==> src/rtl/power_seq_pkg.sv <==
// Shared types and helpers for the power-stage follower: FSM state encoding,
// the widest supported enable chain, and the thermometer step used for ramping.
package power_seq_pkg;

  typedef enum logic [1:0] {
    IDLE = 2'd0,
    UP   = 2'd1,
    ON   = 2'd2,
    DOWN = 2'd3
  } state_e;

  localparam int MAX_STAGES = 16;

  // Stepping up shifts a 1 in at bit 0; stepping down drops the highest set bit.
  function automatic logic [MAX_STAGES-1:0] therm_step(input logic [MAX_STAGES-1:0] mask,
                                                       input logic                  up);
    if (up) begin
      return {mask[MAX_STAGES-2:0], 1'b1};
    end
    return {1'b0, mask[MAX_STAGES-1:1]};
  endfunction

endpackage

==> src/rtl/power_stage_follower_stage_delay_counter.sv <==
// Inter-stage delay: reloadable down-counter, expire fires combinationally when count hits 0 while enabled.
// No backpressure; load has priority over counting.
module stage_delay_counter #(
  parameter int STAGE_DLY = 8,
  parameter int CNT_W     = $clog2(STAGE_DLY + 1)
) (
  input  logic CLK,
  input  logic RST,
  input  logic load,
  input  logic en,
  output logic expire
);

  localparam logic [CNT_W-1:0] RELOAD = CNT_W'(STAGE_DLY - 1);

  logic [CNT_W-1:0] cnt_q;
  logic [CNT_W-1:0] cnt_d;

  always_comb begin
    cnt_d = cnt_q;
    if (load) begin
      cnt_d = RELOAD;
    end else if (en && (cnt_q != '0)) begin
      cnt_d = cnt_q - CNT_W'(1);
    end
  end

  always_ff @(posedge CLK) begin
    if (RST) begin
      cnt_q <= '0;
    end else begin
      cnt_q <= cnt_d;
    end
  end

  assign expire = en && (cnt_q == '0);

endmodule

==> src/rtl/power_stage_follower.sv <==
// Follows the sequencer's SEL level, ramping a thermometer chain of stage enables up or down one
// stage every STAGE_DLY cycles; all outputs registered, reversals take effect on the next cycle.
module power_stage_follower
  import power_seq_pkg::*;
#(
  parameter int N_STAGES  = 4,
  parameter int STAGE_DLY = 8
) (
  input  logic                CLK,
  input  logic                RST,
  input  logic                SEL,
  output logic [N_STAGES-1:0] EN,
  output logic                READY,
  output logic                OFF,
  output logic                BUSY
);

  localparam int CNT_W = $clog2(STAGE_DLY + 1);

  state_e                state_q, state_d;
  logic [N_STAGES-1:0]   en_q, en_d;
  logic                  ready_q, ready_d;
  logic                  off_q, off_d;
  logic                  busy_q, busy_d;
  logic                  load;
  logic                  cnt_en;
  logic                  expire;

  logic [MAX_STAGES-1:0] en_wide;
  logic [MAX_STAGES-1:0] up_w;
  logic [MAX_STAGES-1:0] dn_w;
  logic [N_STAGES-1:0]   up_mask;
  logic [N_STAGES-1:0]   dn_mask;
  logic                  unused_mask_bits;

  assign en_wide          = MAX_STAGES'(en_q);
  assign up_w             = therm_step(en_wide, 1'b1);
  assign dn_w             = therm_step(en_wide, 1'b0);
  assign up_mask          = up_w[N_STAGES-1:0];
  assign dn_mask          = dn_w[N_STAGES-1:0];
  assign unused_mask_bits = ^{up_w, dn_w};

  stage_delay_counter #(
    .STAGE_DLY (STAGE_DLY),
    .CNT_W     (CNT_W)
  ) u_dly (
    .CLK    (CLK),
    .RST    (RST),
    .load   (load),
    .en     (cnt_en),
    .expire (expire)
  );

  always_ff @(posedge CLK) begin
    if (RST) begin
      state_q <= IDLE;
      en_q    <= '0;
      ready_q <= 1'b0;
      off_q   <= 1'b1;
      busy_q  <= 1'b0;
    end else begin
      state_q <= state_d;
      en_q    <= en_d;
      ready_q <= ready_d;
      off_q   <= off_d;
      busy_q  <= busy_d;
    end
  end

  // Any stage transition reloads the delay, so a reversal discards the pending countdown.
  always_comb begin
    state_d = state_q;
    en_d    = en_q;
    load    = 1'b0;
    case (state_q)
      IDLE: begin
        if (SEL) begin
          en_d    = up_mask;
          load    = 1'b1;
          state_d = UP;
        end
      end
      UP: begin
        if (!SEL) begin
          en_d    = dn_mask;
          load    = 1'b1;
          state_d = (dn_mask == '0) ? IDLE : DOWN;
        end else if (expire) begin
          en_d    = up_mask;
          load    = 1'b1;
          state_d = (up_mask == '1) ? ON : UP;
        end
      end
      ON: begin
        if (!SEL) begin
          en_d    = dn_mask;
          load    = 1'b1;
          state_d = DOWN;
        end
      end
      DOWN: begin
        if (SEL) begin
          en_d    = up_mask;
          load    = 1'b1;
          state_d = (up_mask == '1) ? ON : UP;
        end else if (expire) begin
          en_d    = dn_mask;
          load    = 1'b1;
          state_d = (dn_mask == '0) ? IDLE : DOWN;
        end
      end
      default: begin
        state_d = IDLE;
        en_d    = '0;
      end
    endcase
  end

  always_comb begin
    ready_d = (state_d == ON);
    off_d   = (state_d == IDLE);
    busy_d  = (state_d == UP) || (state_d == DOWN);
    cnt_en  = (state_q == UP) || (state_q == DOWN);
  end

  assign EN    = en_q;
  assign READY = ready_q;
  assign OFF   = off_q;
  assign BUSY  = busy_q;

endmodule
==> config.mk <==
export PLATFORM = asap7
export DESIGN_NAME = power_stage_follower
export DESIGN_NICKNAME = d
export VERILOG_FILES = /design/src/rtl/power_seq_pkg.sv /design/src/rtl/power_stage_follower_stage_delay_counter.sv /design/src/rtl/power_stage_follower.sv
export SDC_FILE = /design/constraint.sdc
export NUM_CORES = 1
export LEC_CHECK = 0
export BUFFER_PORTS_ARGS = -buffer_cell BUFx2_ASAP7_75t_R
export CORE_MARGIN = 2
export CORE_UTILIZATION = 50
export CORNER = TC
export CTS_CLUSTER_SIZE = 25
export DETAILED_ROUTE_END_ITERATION = 7
export GPL_TIMING_DRIVEN = 0
export PLACE_DENSITY = 0.78
export SLEW_MARGIN = 15
export SYNTH_ARGS = -nofsm -noshare
export SYNTH_HDL_FRONTEND = slang
export SYNTH_SLANG_ARGS = --single-unit
==> constraint.sdc <==
# times in ps, capacitances in fF
create_clock -name CLK -period 510 [get_ports CLK]
set_input_delay 153 -clock CLK [delete_from_list [all_inputs] [get_ports CLK]]
set_output_delay 153 -clock CLK [all_outputs]
set_load 0.5 [all_outputs]
==> impl_metrics.env, run 1 <==
export IMPL_ys_types=24
export IMPL_core_um2=17.71
export IMPL_seq_area_um2=3.499
export IMPL_gr_total_overflow=0
export IMPL_cpMaxStageDelayCell="DFFHQNx1"
export IMPL_ant_nets=0
export IMPL_postCtsSetupRepairBufs=0
export IMPL_max_cap_violations=0
export IMPL_ys_async_sr_fraction_pct=0
export IMPL_period_share_pct=61.11
export IMPL_cp_start_kind="register"
export IMPL_totalWireLength_um=161
export IMPL_first_iter_violations=49
export IMPL_cellPowerDensity_nw_per_um2=6652
export IMPL_drt_pre_antenna_iters=4
export IMPL_rsz0062_at_grt="false"
export IMPL_num_vias=709
export IMPL_intPower_uw=52.37
export IMPL_cp_slowest_stage_delay_ps=75
export IMPL_tns_ps=0
export IMPL_yosys_warnings=1
export IMPL_insertion_delay_ps=40
export IMPL_switching_share_pct=32.82
export IMPL_period_needed_ps=311.6
export IMPL_critPathTopFamily="flip-flops"
export IMPL_start_util_pct=56.30
export IMPL_cts_buffers=3
export IMPL_netlist_area_leader_share_pct=35.09
export IMPL_cts_htree_levels=1
export IMPL_dp_hpwl_um=122.7
export IMPL_io_buffers=9
export IMPL_nFillCells=86
export IMPL_multi_input_area_um2=5.861
export IMPL_die_area_um2=71.67
export IMPL_die_w_um=8.466
export IMPL_synth_top_area_cell="DFFHQNx1"
export IMPL_worstPathRequired_ps=357
export IMPL_setup_viol=0
export IMPL_worst_slew_pin_transition_ps=71.83
export IMPL_vdd_drop_max_v=0.001855
export IMPL_synth_nets=78
export IMPL_hold_ws_ps=54.11
export IMPL_critPathArrivalTime_ps=159
export IMPL_cts_sinks=12
export IMPL_nNetsFinal=92
export IMPL_p_leak_uw=0.008651
export IMPL_seqPwrFrac_pct=48.1
export IMPL_yosysSeqAreaShare_pct=35.09
export IMPL_p_sw_uw=25.59
export IMPL_cts_tree="done"
export IMPL_clk_path_buf_depth=2
export IMPL_path_buf_inv=2
export IMPL_drive_gt1_share_pct=40.23
export IMPL_finClkSkew_ps=2.120
export IMPL_syn_area_um2=9.973
export IMPL_hold_violations=0
export IMPL_combPwrFrac_pct=33.0
export IMPL_status="complete, no violations"
export IMPL_grt_total_usage_pct=3.086
export IMPL_ys_flop_type="DFFHQNx1"
export IMPL_avgSynthCellArea_um2=0.1330
export IMPL_critPathMaxFanout=6
export IMPL_synth_most_common_cell="DFFHQNx1"
export IMPL_power_frac_clock_pct=18.8
export IMPL_crit_chain="INVx1, BUFx2"
export IMPL_ctsHoldBuffers=0
export IMPL_finalMaxSlewViolations=0
export IMPL_hp_class="reg -> reg"
export IMPL_grt_pass1_vias=606
export IMPL_ys_ff_latch=12
export IMPL_fmax_mhz=3209
export IMPL_syn_inst=75
export IMPL_clkTransAtPathRegs_ps=21
export IMPL_end_kind="output pin"
export IMPL_top_level_ports=10
export IMPL_die_height_um=8.466
export IMPL_ys_top_cells_by_count="12 x DFFHQNx1, 9 x INVx1, 7 x AO21x1"
export IMPL_wl_per_cell_um=1.376
export IMPL_dp_slack_ps=166.7
export IMPL_grt_max_degree=11
export IMPL_cts_resized=0
export IMPL_area_delta_synth_final_pct=17.54
export IMPL_num_rows=15
export IMPL_drc_errors=0
export IMPL_critPathKind="reg -> out"
export IMPL_clockRootBuffer="BUFx2"
export IMPL_viasPerCell=6.060
export IMPL_antenna_cells=0
export IMPL_setup_ws_ps=198.4
export IMPL_maxSlewHeadroom_pct=77.55
export IMPL_grt_pass1_wl_um=270
export IMPL_gp_congestion=0.5195
export IMPL_synth_area_leaders="DFFHQNx1 35%, AOI211x1 11%, OA211x2 7.0%"
worst paths after layout:
path | depth (start not counted) | start | to | slack, ps
min reg2reg | 1 | u_dly.cnt_q[3] | u_dly.cnt_q[3] | 54
min | 1 | u_dly.cnt_q[3] | u_dly.cnt_q[3] | 54
max | 2 | EN[1] | EN[1] | 198
max reg2reg | 4 | state_q[1] | EN[3] | 279
area by class of cell:
cell class	instances	area share [%]
plain buffers	2	1.368
clock buffers	3	1.866
inverters	10	3.856
multi-input cells	51	50.00
flip-flops and latches	12	29.85
well taps	30	7.463
repair buffers	9	5.597
power groups by stage:
| stage | clock network [uW] | registers [uW] | logic, uW |
|---|---|---|---|
| 6_report | 14.7 | 37.5 | 25.8 |
| 5_1_grt | 16.1 | 37.7 | 27.0 |
| 4_1_cts | 14.9 | 37.5 | 25.8 |
| 3_5_place_dp | 0 | 38.6 | 25.7 |
| 3_3_place_gp | 0 | 38.5 | 25.7 |
| 2_1_floorplan | 0 | 38.0 | 21.4 |
state kept, by name (all words and copies together), names as in the netlist:
register     count
EN               4
u_dly.cnt_q      4
state_q          2
OFF              1
READY            1
layout by cell type (no fill, tap or decap):
master,n
AND2x2,4
AND3x1,1
AND4x1,1
AND5x1,1
AO21x1,7
AO21x2,1
AOI211x1,6
BUFx2,13
BUFx3,1
DFFHQNx1,12
INVx1,9
INVx2,1
NAND2x1,4
NAND3x1,2
NOR2x1,2
NOR3x1,2
OA211x2,6
OA21x2,4
OAI21x1,2
OR2x2,1
OR3x1,3
OR3x2,1
XNOR2x2,2
XOR2x2,1
worst reg2reg max path, delay by kind of cell (launching register included):
family | cells | stage delay (ps)
simple gates | 2 | 93
flops | 1 | 64
xor+xnor | 1 | 46
compound gates | 1 | 18
stage by stage:
step / cells / area [um^2] / util (%) / total power [uW]
after floorplan: 75 / 9.973 / - / 59.39
after global placement: 114 / 11.50 / 64.94 / 64.20
after detailed placement: 114 / 11.50 / 64.94 / 64.31
after CTS: 117 / 11.72 / 66.17 / 78.19
after global routing: 117 / 11.72 / 66.17 / 80.78
final: 117 / 11.72 / 66.17 / 77.97
cells by family (layout without fill, tap and decap cells):
kind of cell | Yosys count | after routing | synth area share, %
compound gates | 26 | 26 | 31.14
simple gates | 22 | 22 | 22.81
flops | 12 | 12 | 35.09
buf+inv | 12 | 24 | 6.140
xor+xnor | 3 | 3 | 4.825
routing by layer:
layer	track usage, %	up-vias	routed length, um
M7	0	-	0
M3	4.722	37	64
M1	-	289	-
M6	0	0	0
M2	6.974	378	70
M4	2.304	5	21
M5	1.376	0	4
Power figures use the tool's default switching activity.
==> run 2, diff against run 1 <==
- PLACE_DENSITY: 0.78 -> 0.81
- clock period: 510 -> 270 ps (I/O delays scaled with it)
==> run 2 against run 1 <==
- utilization is 0.66 points higher
- register-to-register slack lost 240 ps
- count of clock-buffer cells in the layout up 1
- sequential power is 88% higher
- die area stayed put
- design area increased by 1.0%
- wire length grew 6.2%
- clock skew is 0.52 ps higher
- via count down 1.1%
- non-clock buffer count did not move
- critical path depth is the same
- critical endpoint unchanged
- highest routed layer unchanged
==> impl_metrics.env, run 2 (synthesis gave the netlist of run 1 again) <==
export IMPL_vdd_drop_max_v=0.004297
export IMPL_gp_congestion=0.5250
export IMPL_grt_total_usage_pct=3.307
export IMPL_switching_share_pct=32.66
export IMPL_cp_start_kind="register"
export IMPL_setup_ws_ps=28.29
export IMPL_critPathKind="reg -> out"
export IMPL_p_sw_uw=51.14
export IMPL_tns_ps=0
export IMPL_period_needed_ps=241.7
export IMPL_core_um2=17.71
export IMPL_gr_total_overflow=0
export IMPL_grt_pass1_vias=700
export IMPL_finClkSkew_ps=2.638
export IMPL_critPathMaxFanout=6
export IMPL_die_height_um=8.466
export IMPL_fmax_mhz=4137
export IMPL_ant_nets=0
export IMPL_max_cap_violations=0
export IMPL_hp_class="reg -> reg"
export IMPL_status="complete, no violations"
export IMPL_power_frac_clock_pct=23.7
export IMPL_drc_errors=0
export IMPL_drt_pre_antenna_iters=4
export IMPL_worstPathRequired_ps=189
export IMPL_num_vias=701
export IMPL_cts_buffers=3
export IMPL_first_iter_violations=29
export IMPL_maxUsedRoutingLayer="M5"
export IMPL_dr_wl_m4_um=18
export IMPL_end_kind="output pin"
export IMPL_viasPerCell=5.941
export IMPL_dp_slack_ps=0.2055
export IMPL_period_share_pct=89.52
export IMPL_dp_hpwl_um=128.6
export IMPL_finalMaxSlewViolations=0
export IMPL_die_area_um2=71.67
export IMPL_worst_slew_pin_transition_ps=71.24
export IMPL_wl_m3_um=79
export IMPL_top_level_ports=10
export IMPL_maxSlewHeadroom_pct=77.74
export IMPL_intPower_uw=105.4
export IMPL_clkTransAtPathRegs_ps=25
export IMPL_setup_viol=0
export IMPL_cellPowerDensity_nw_per_um2=13230
export IMPL_area_delta_synth_final_pct=18.71
export IMPL_clk_path_buf_depth=2
export IMPL_nNetsFinal=92
export IMPL_drive_gt1_share_pct=40.91
export IMPL_m2_length_um=68
export IMPL_grt_max_degree=11
export IMPL_cts_sinks=12
export IMPL_rsz0062_at_grt="false"
export IMPL_seqPwrFrac_pct=45.1
export IMPL_postCtsSetupRepairBufs=0
export IMPL_die_w_um=8.466
export IMPL_cts_tree="done"
export IMPL_p_leak_uw=0.008787
export IMPL_cts_htree_levels=1
export IMPL_totalWireLength_um=171
export IMPL_clockRootBuffer="BUFx2"
export IMPL_io_buffers=9
export IMPL_antenna_cells=0
export IMPL_cts_resized=0
export IMPL_hold_violations=0
export IMPL_num_rows=15
export IMPL_wl_per_cell_um=1.449
export IMPL_layout_common_cells="13 x BUFx2, 12 x DFFHQNx1, 9 x INVx1"
export IMPL_start_util_pct=56.30
export IMPL_critPathArrivalTime_ps=161
export IMPL_ctsHoldBuffers=0
export IMPL_combPwrFrac_pct=31.3
export IMPL_grt_pass1_wl_um=296
export IMPL_final_common_cell="BUFx2"
export IMPL_insertion_delay_ps=42
[run 2: cell count changes in the layout (fill, tap and decap cells not counted), sizes merged]
cell	before	now
BUF	14	15
[run 2: cell type report]
cell class	count	area, um^2
multi-input cells	51	5.861
clock buffers	4	0.3353
fillers	107	5.876
plain buffers	2	0.1604
repair buffers	9	0.6561
inverters	10	0.4520
flip-flops and latches	12	3.499
well taps	30	0.8748
[run 2: power groups by stage]
| stage | logic (uW) | clock network [uW] | registers, uW |
|---|---|---|---|
| after floorplan | 40.4 | 0 | 71.7 |
| after global placement | 48.3 | 0 | 72.7 |
| after detailed placement | 48.8 | 0 | 72.7 |
| after CTS | 49.2 | 36.7 | 70.5 |
| after global routing | 51.3 | 39.4 | 71.1 |
| final | 49.0 | 37.1 | 70.6 |
[run 2: path summary, 6_finish.rpt]
check                                    start        endpoint  slack, ps  cells after the start
worst max-delay path                     EN[1]           EN[1]         28                      2
worst min-delay path            u_dly.cnt_q[3]  u_dly.cnt_q[3]         55                      1
worst max register to register      state_q[1]           EN[3]         39                      4
worst min register to register  u_dly.cnt_q[3]  u_dly.cnt_q[3]         55                      1
[run 2: per-stage QoR]
| stage | power [uW] | util [%] | cells | area [um^2] | hold slack (ps) |
|---|---|---|---|---|---|
| after detailed placement | 121.5 | 64.94 | 114 | 11.50 | 54.90 |
| after CTS | 156.4 | 66.83 | 118 | 11.84 | 54.85 |
| after global routing | 161.8 | 66.83 | 118 | 11.84 | 58.37 |
| after global placement | 121.0 | 64.94 | 114 | 11.50 | 53.89 |
| after floorplan | 112.2 | - | 75 | 9.973 | 52.34 |
| final | 156.6 | 66.83 | 118 | 11.84 | 54.54 |
[run 2: critical path, stage by stage (launching register included)]
cell	delay, ps
DFFHQNx1	75
INVx1	21
BUFx2	22
[run 2: layer usage]
metal / global-route usage [%] / vias up
M1: - / 290
M4: 2.067 / 8
M6: 0 / 0
M3: 5.924 / 27
M5: 1.435 / 0
M2: 6.847 / 376
M7: 0 / -
==> run 3, diff against run 2 <==
- CELL_PAD_IN_SITES_DETAIL_PLACEMENT: not set -> 1
- CELL_PAD_IN_SITES_GLOBAL_PLACEMENT: not set -> 1
- CORE_UTILIZATION: 50 -> 40
==> run 3 against run 2 <==
- non-clock buffer count is the same
- hold slack gained 1.5 ps
- sequential cell count is the same
- die area grew 13%
- clock power is essentially flat
- register-to-register slack is essentially flat
- count of clock-buffer cells in the layout is the same
- via count shrank 1.4%
- cell count grew 3.4%
- largest power group unchanged
- highest routed layer unchanged
==> impl_metrics.env, run 3 (synthesis gave the netlist of run 1 again) <==
export IMPL_combPwrFrac_pct=31.2
export IMPL_max_cap_violations=0
export IMPL_setup_viol=0
export IMPL_finClkSkew_ps=3.997
export IMPL_die_height_um=8.993
export IMPL_seqPwrFrac_pct=45.2
export IMPL_p_leak_uw=0.008787
export IMPL_maxSlewHeadroom_pct=78.24
export IMPL_dp_hpwl_um=143.2
export IMPL_drc_errors=0
export IMPL_io_buffers=9
export IMPL_grt_pass1_wl_um=310
export IMPL_hp_class="reg -> reg"
export IMPL_ant_nets=0
export IMPL_die_w_um=8.993
export IMPL_ctsHoldBuffers=0
export IMPL_switching_share_pct=32.72
export IMPL_cts_resized=0
export IMPL_worst_slew_pin_transition_ps=69.63
export IMPL_clkTransAtPathRegs_ps=26
export IMPL_status="complete, no violations"
export IMPL_num_rows=17
export IMPL_final_common_cell="BUFx2"
export IMPL_first_iter_violations=36
export IMPL_fin_area_um2=11.96
export IMPL_top_level_ports=10
export IMPL_cellPowerDensity_nw_per_um2=13110
export IMPL_antenna_cells=0
export IMPL_period_needed_ps=241.0
export IMPL_core_um2=22.56
export IMPL_p_sw_uw=51.28
export IMPL_gr_total_overflow=0
export IMPL_clk_path_buf_depth=2
export IMPL_hold_violations=0
export IMPL_postCtsSetupRepairBufs=0
export IMPL_drt_pre_antenna_iters=2
export IMPL_grt_max_degree=11
export IMPL_setup_ws_ps=28.96
export IMPL_wl_per_cell_um=1.533
export IMPL_worstPathRequired_ps=189
export IMPL_start_util_pct=44.22
export IMPL_critPathMaxFanout=6
export IMPL_critPathKind="reg -> out"
export IMPL_dp_slack_ps=-0.9188
export IMPL_cp_start_kind="register"
export IMPL_insertion_delay_ps=43
export IMPL_grt_total_usage_pct=3.171
export IMPL_cts_tree="done"
export IMPL_area_delta_synth_final_pct=19.88
export IMPL_drive_gt1_share_pct=40.91
export IMPL_power_uw=156.7
export IMPL_clockRootBuffer="BUFx2"
export IMPL_maxUsedRoutingLayer="M5"
export IMPL_final_util_pct=53.01
export IMPL_place_area_um2=11.62
export IMPL_grt_pass1_vias=709
export IMPL_gp_congestion=0.5091
export IMPL_finalMaxSlewViolations=0
export IMPL_cts_htree_levels=1
export IMPL_num_vias=691
export IMPL_viasPerCell=5.664
export IMPL_dr_wl_m4_um=13
export IMPL_power_frac_clock_pct=23.7
export IMPL_hold_ws_ps=56.06
export IMPL_nNetsFinal=92
export IMPL_totalWireLength_um=187
export IMPL_die_area_um2=80.87
export IMPL_m2_length_um=78
export IMPL_vdd_drop_max_v=0.003709
export IMPL_critPathArrivalTime_ps=160
export IMPL_layout_common_cells="13 x BUFx2, 12 x DFFHQNx1, 9 x INVx1"
export IMPL_rsz0062_at_grt="false"
export IMPL_fmax_mhz=4149
export IMPL_end_kind="output pin"
export IMPL_cts_buffers=3
export IMPL_cts_sinks=12
export IMPL_intPower_uw=105.5
export IMPL_period_share_pct=89.27
export IMPL_wl_m3_um=87
==> run 3: cell counts in the layout (fill, tap and decap cells not counted) <==
No cell type changed its count.
==> run 3: metal layers <==
layer	up-vias	global-route usage, %
M7	-	0
M6	0	0
M3	17	5.960
M1	290	-
M4	8	2.067
M2	376	6.107
M5	0	1.465
==> run 3: worst paths after layout <==
| path | endpoint | cells past startpoint | slack (ps) | from |
|---|---|---|---|---|
| worst min register to register | u_dly.cnt_q[3] | 1 | 56 | u_dly.cnt_q[3] |
| worst max register to register | EN[3] | 4 | 39 | u_dly.cnt_q[2] |
| worst max-delay path | EN[1] | 2 | 29 | EN[1] |
| worst min-delay path | u_dly.cnt_q[3] | 1 | 56 | u_dly.cnt_q[3] |
==> run 3: final cells by class <==
cell class | count | area (um^2)
Multi-Input combinational cell | 51 | 5.861
Fill cell | 171 | 10.60
Buffer | 2 | 0.1604
Clock buffer | 4 | 0.3353
Inverter | 10 | 0.4520
Tap cell | 34 | 0.9914
Timing Repair Buffer | 9 | 0.6561
Sequential cell | 12 | 3.499
==> run 3: through the flow <==
stage               std cells  TNS, ps
floorplan                  75        0
global placement          118        0
detailed placement        118  -0.9188
CTS                       122        0
global route              122        0
finish                    122        0
==> run 3: critical path, cell delays in order, from the launching register on <==
cell and delay [ps]:
DFFHQNx1 76, INVx1 21, BUFx2 22
==> run 3: power groups by stage <==
stage,Sequential (uW),Clock (uW),Combinational [uW]
4_1_cts,70.8,37.2,49.4
3_3_place_gp,72.8,0,48.6
5_1_grt,71.3,39.8,51.8
6_report,70.8,37.1,48.9
2_1_floorplan,71.7,0,40.4
3_5_place_dp,72.8,0,49.3
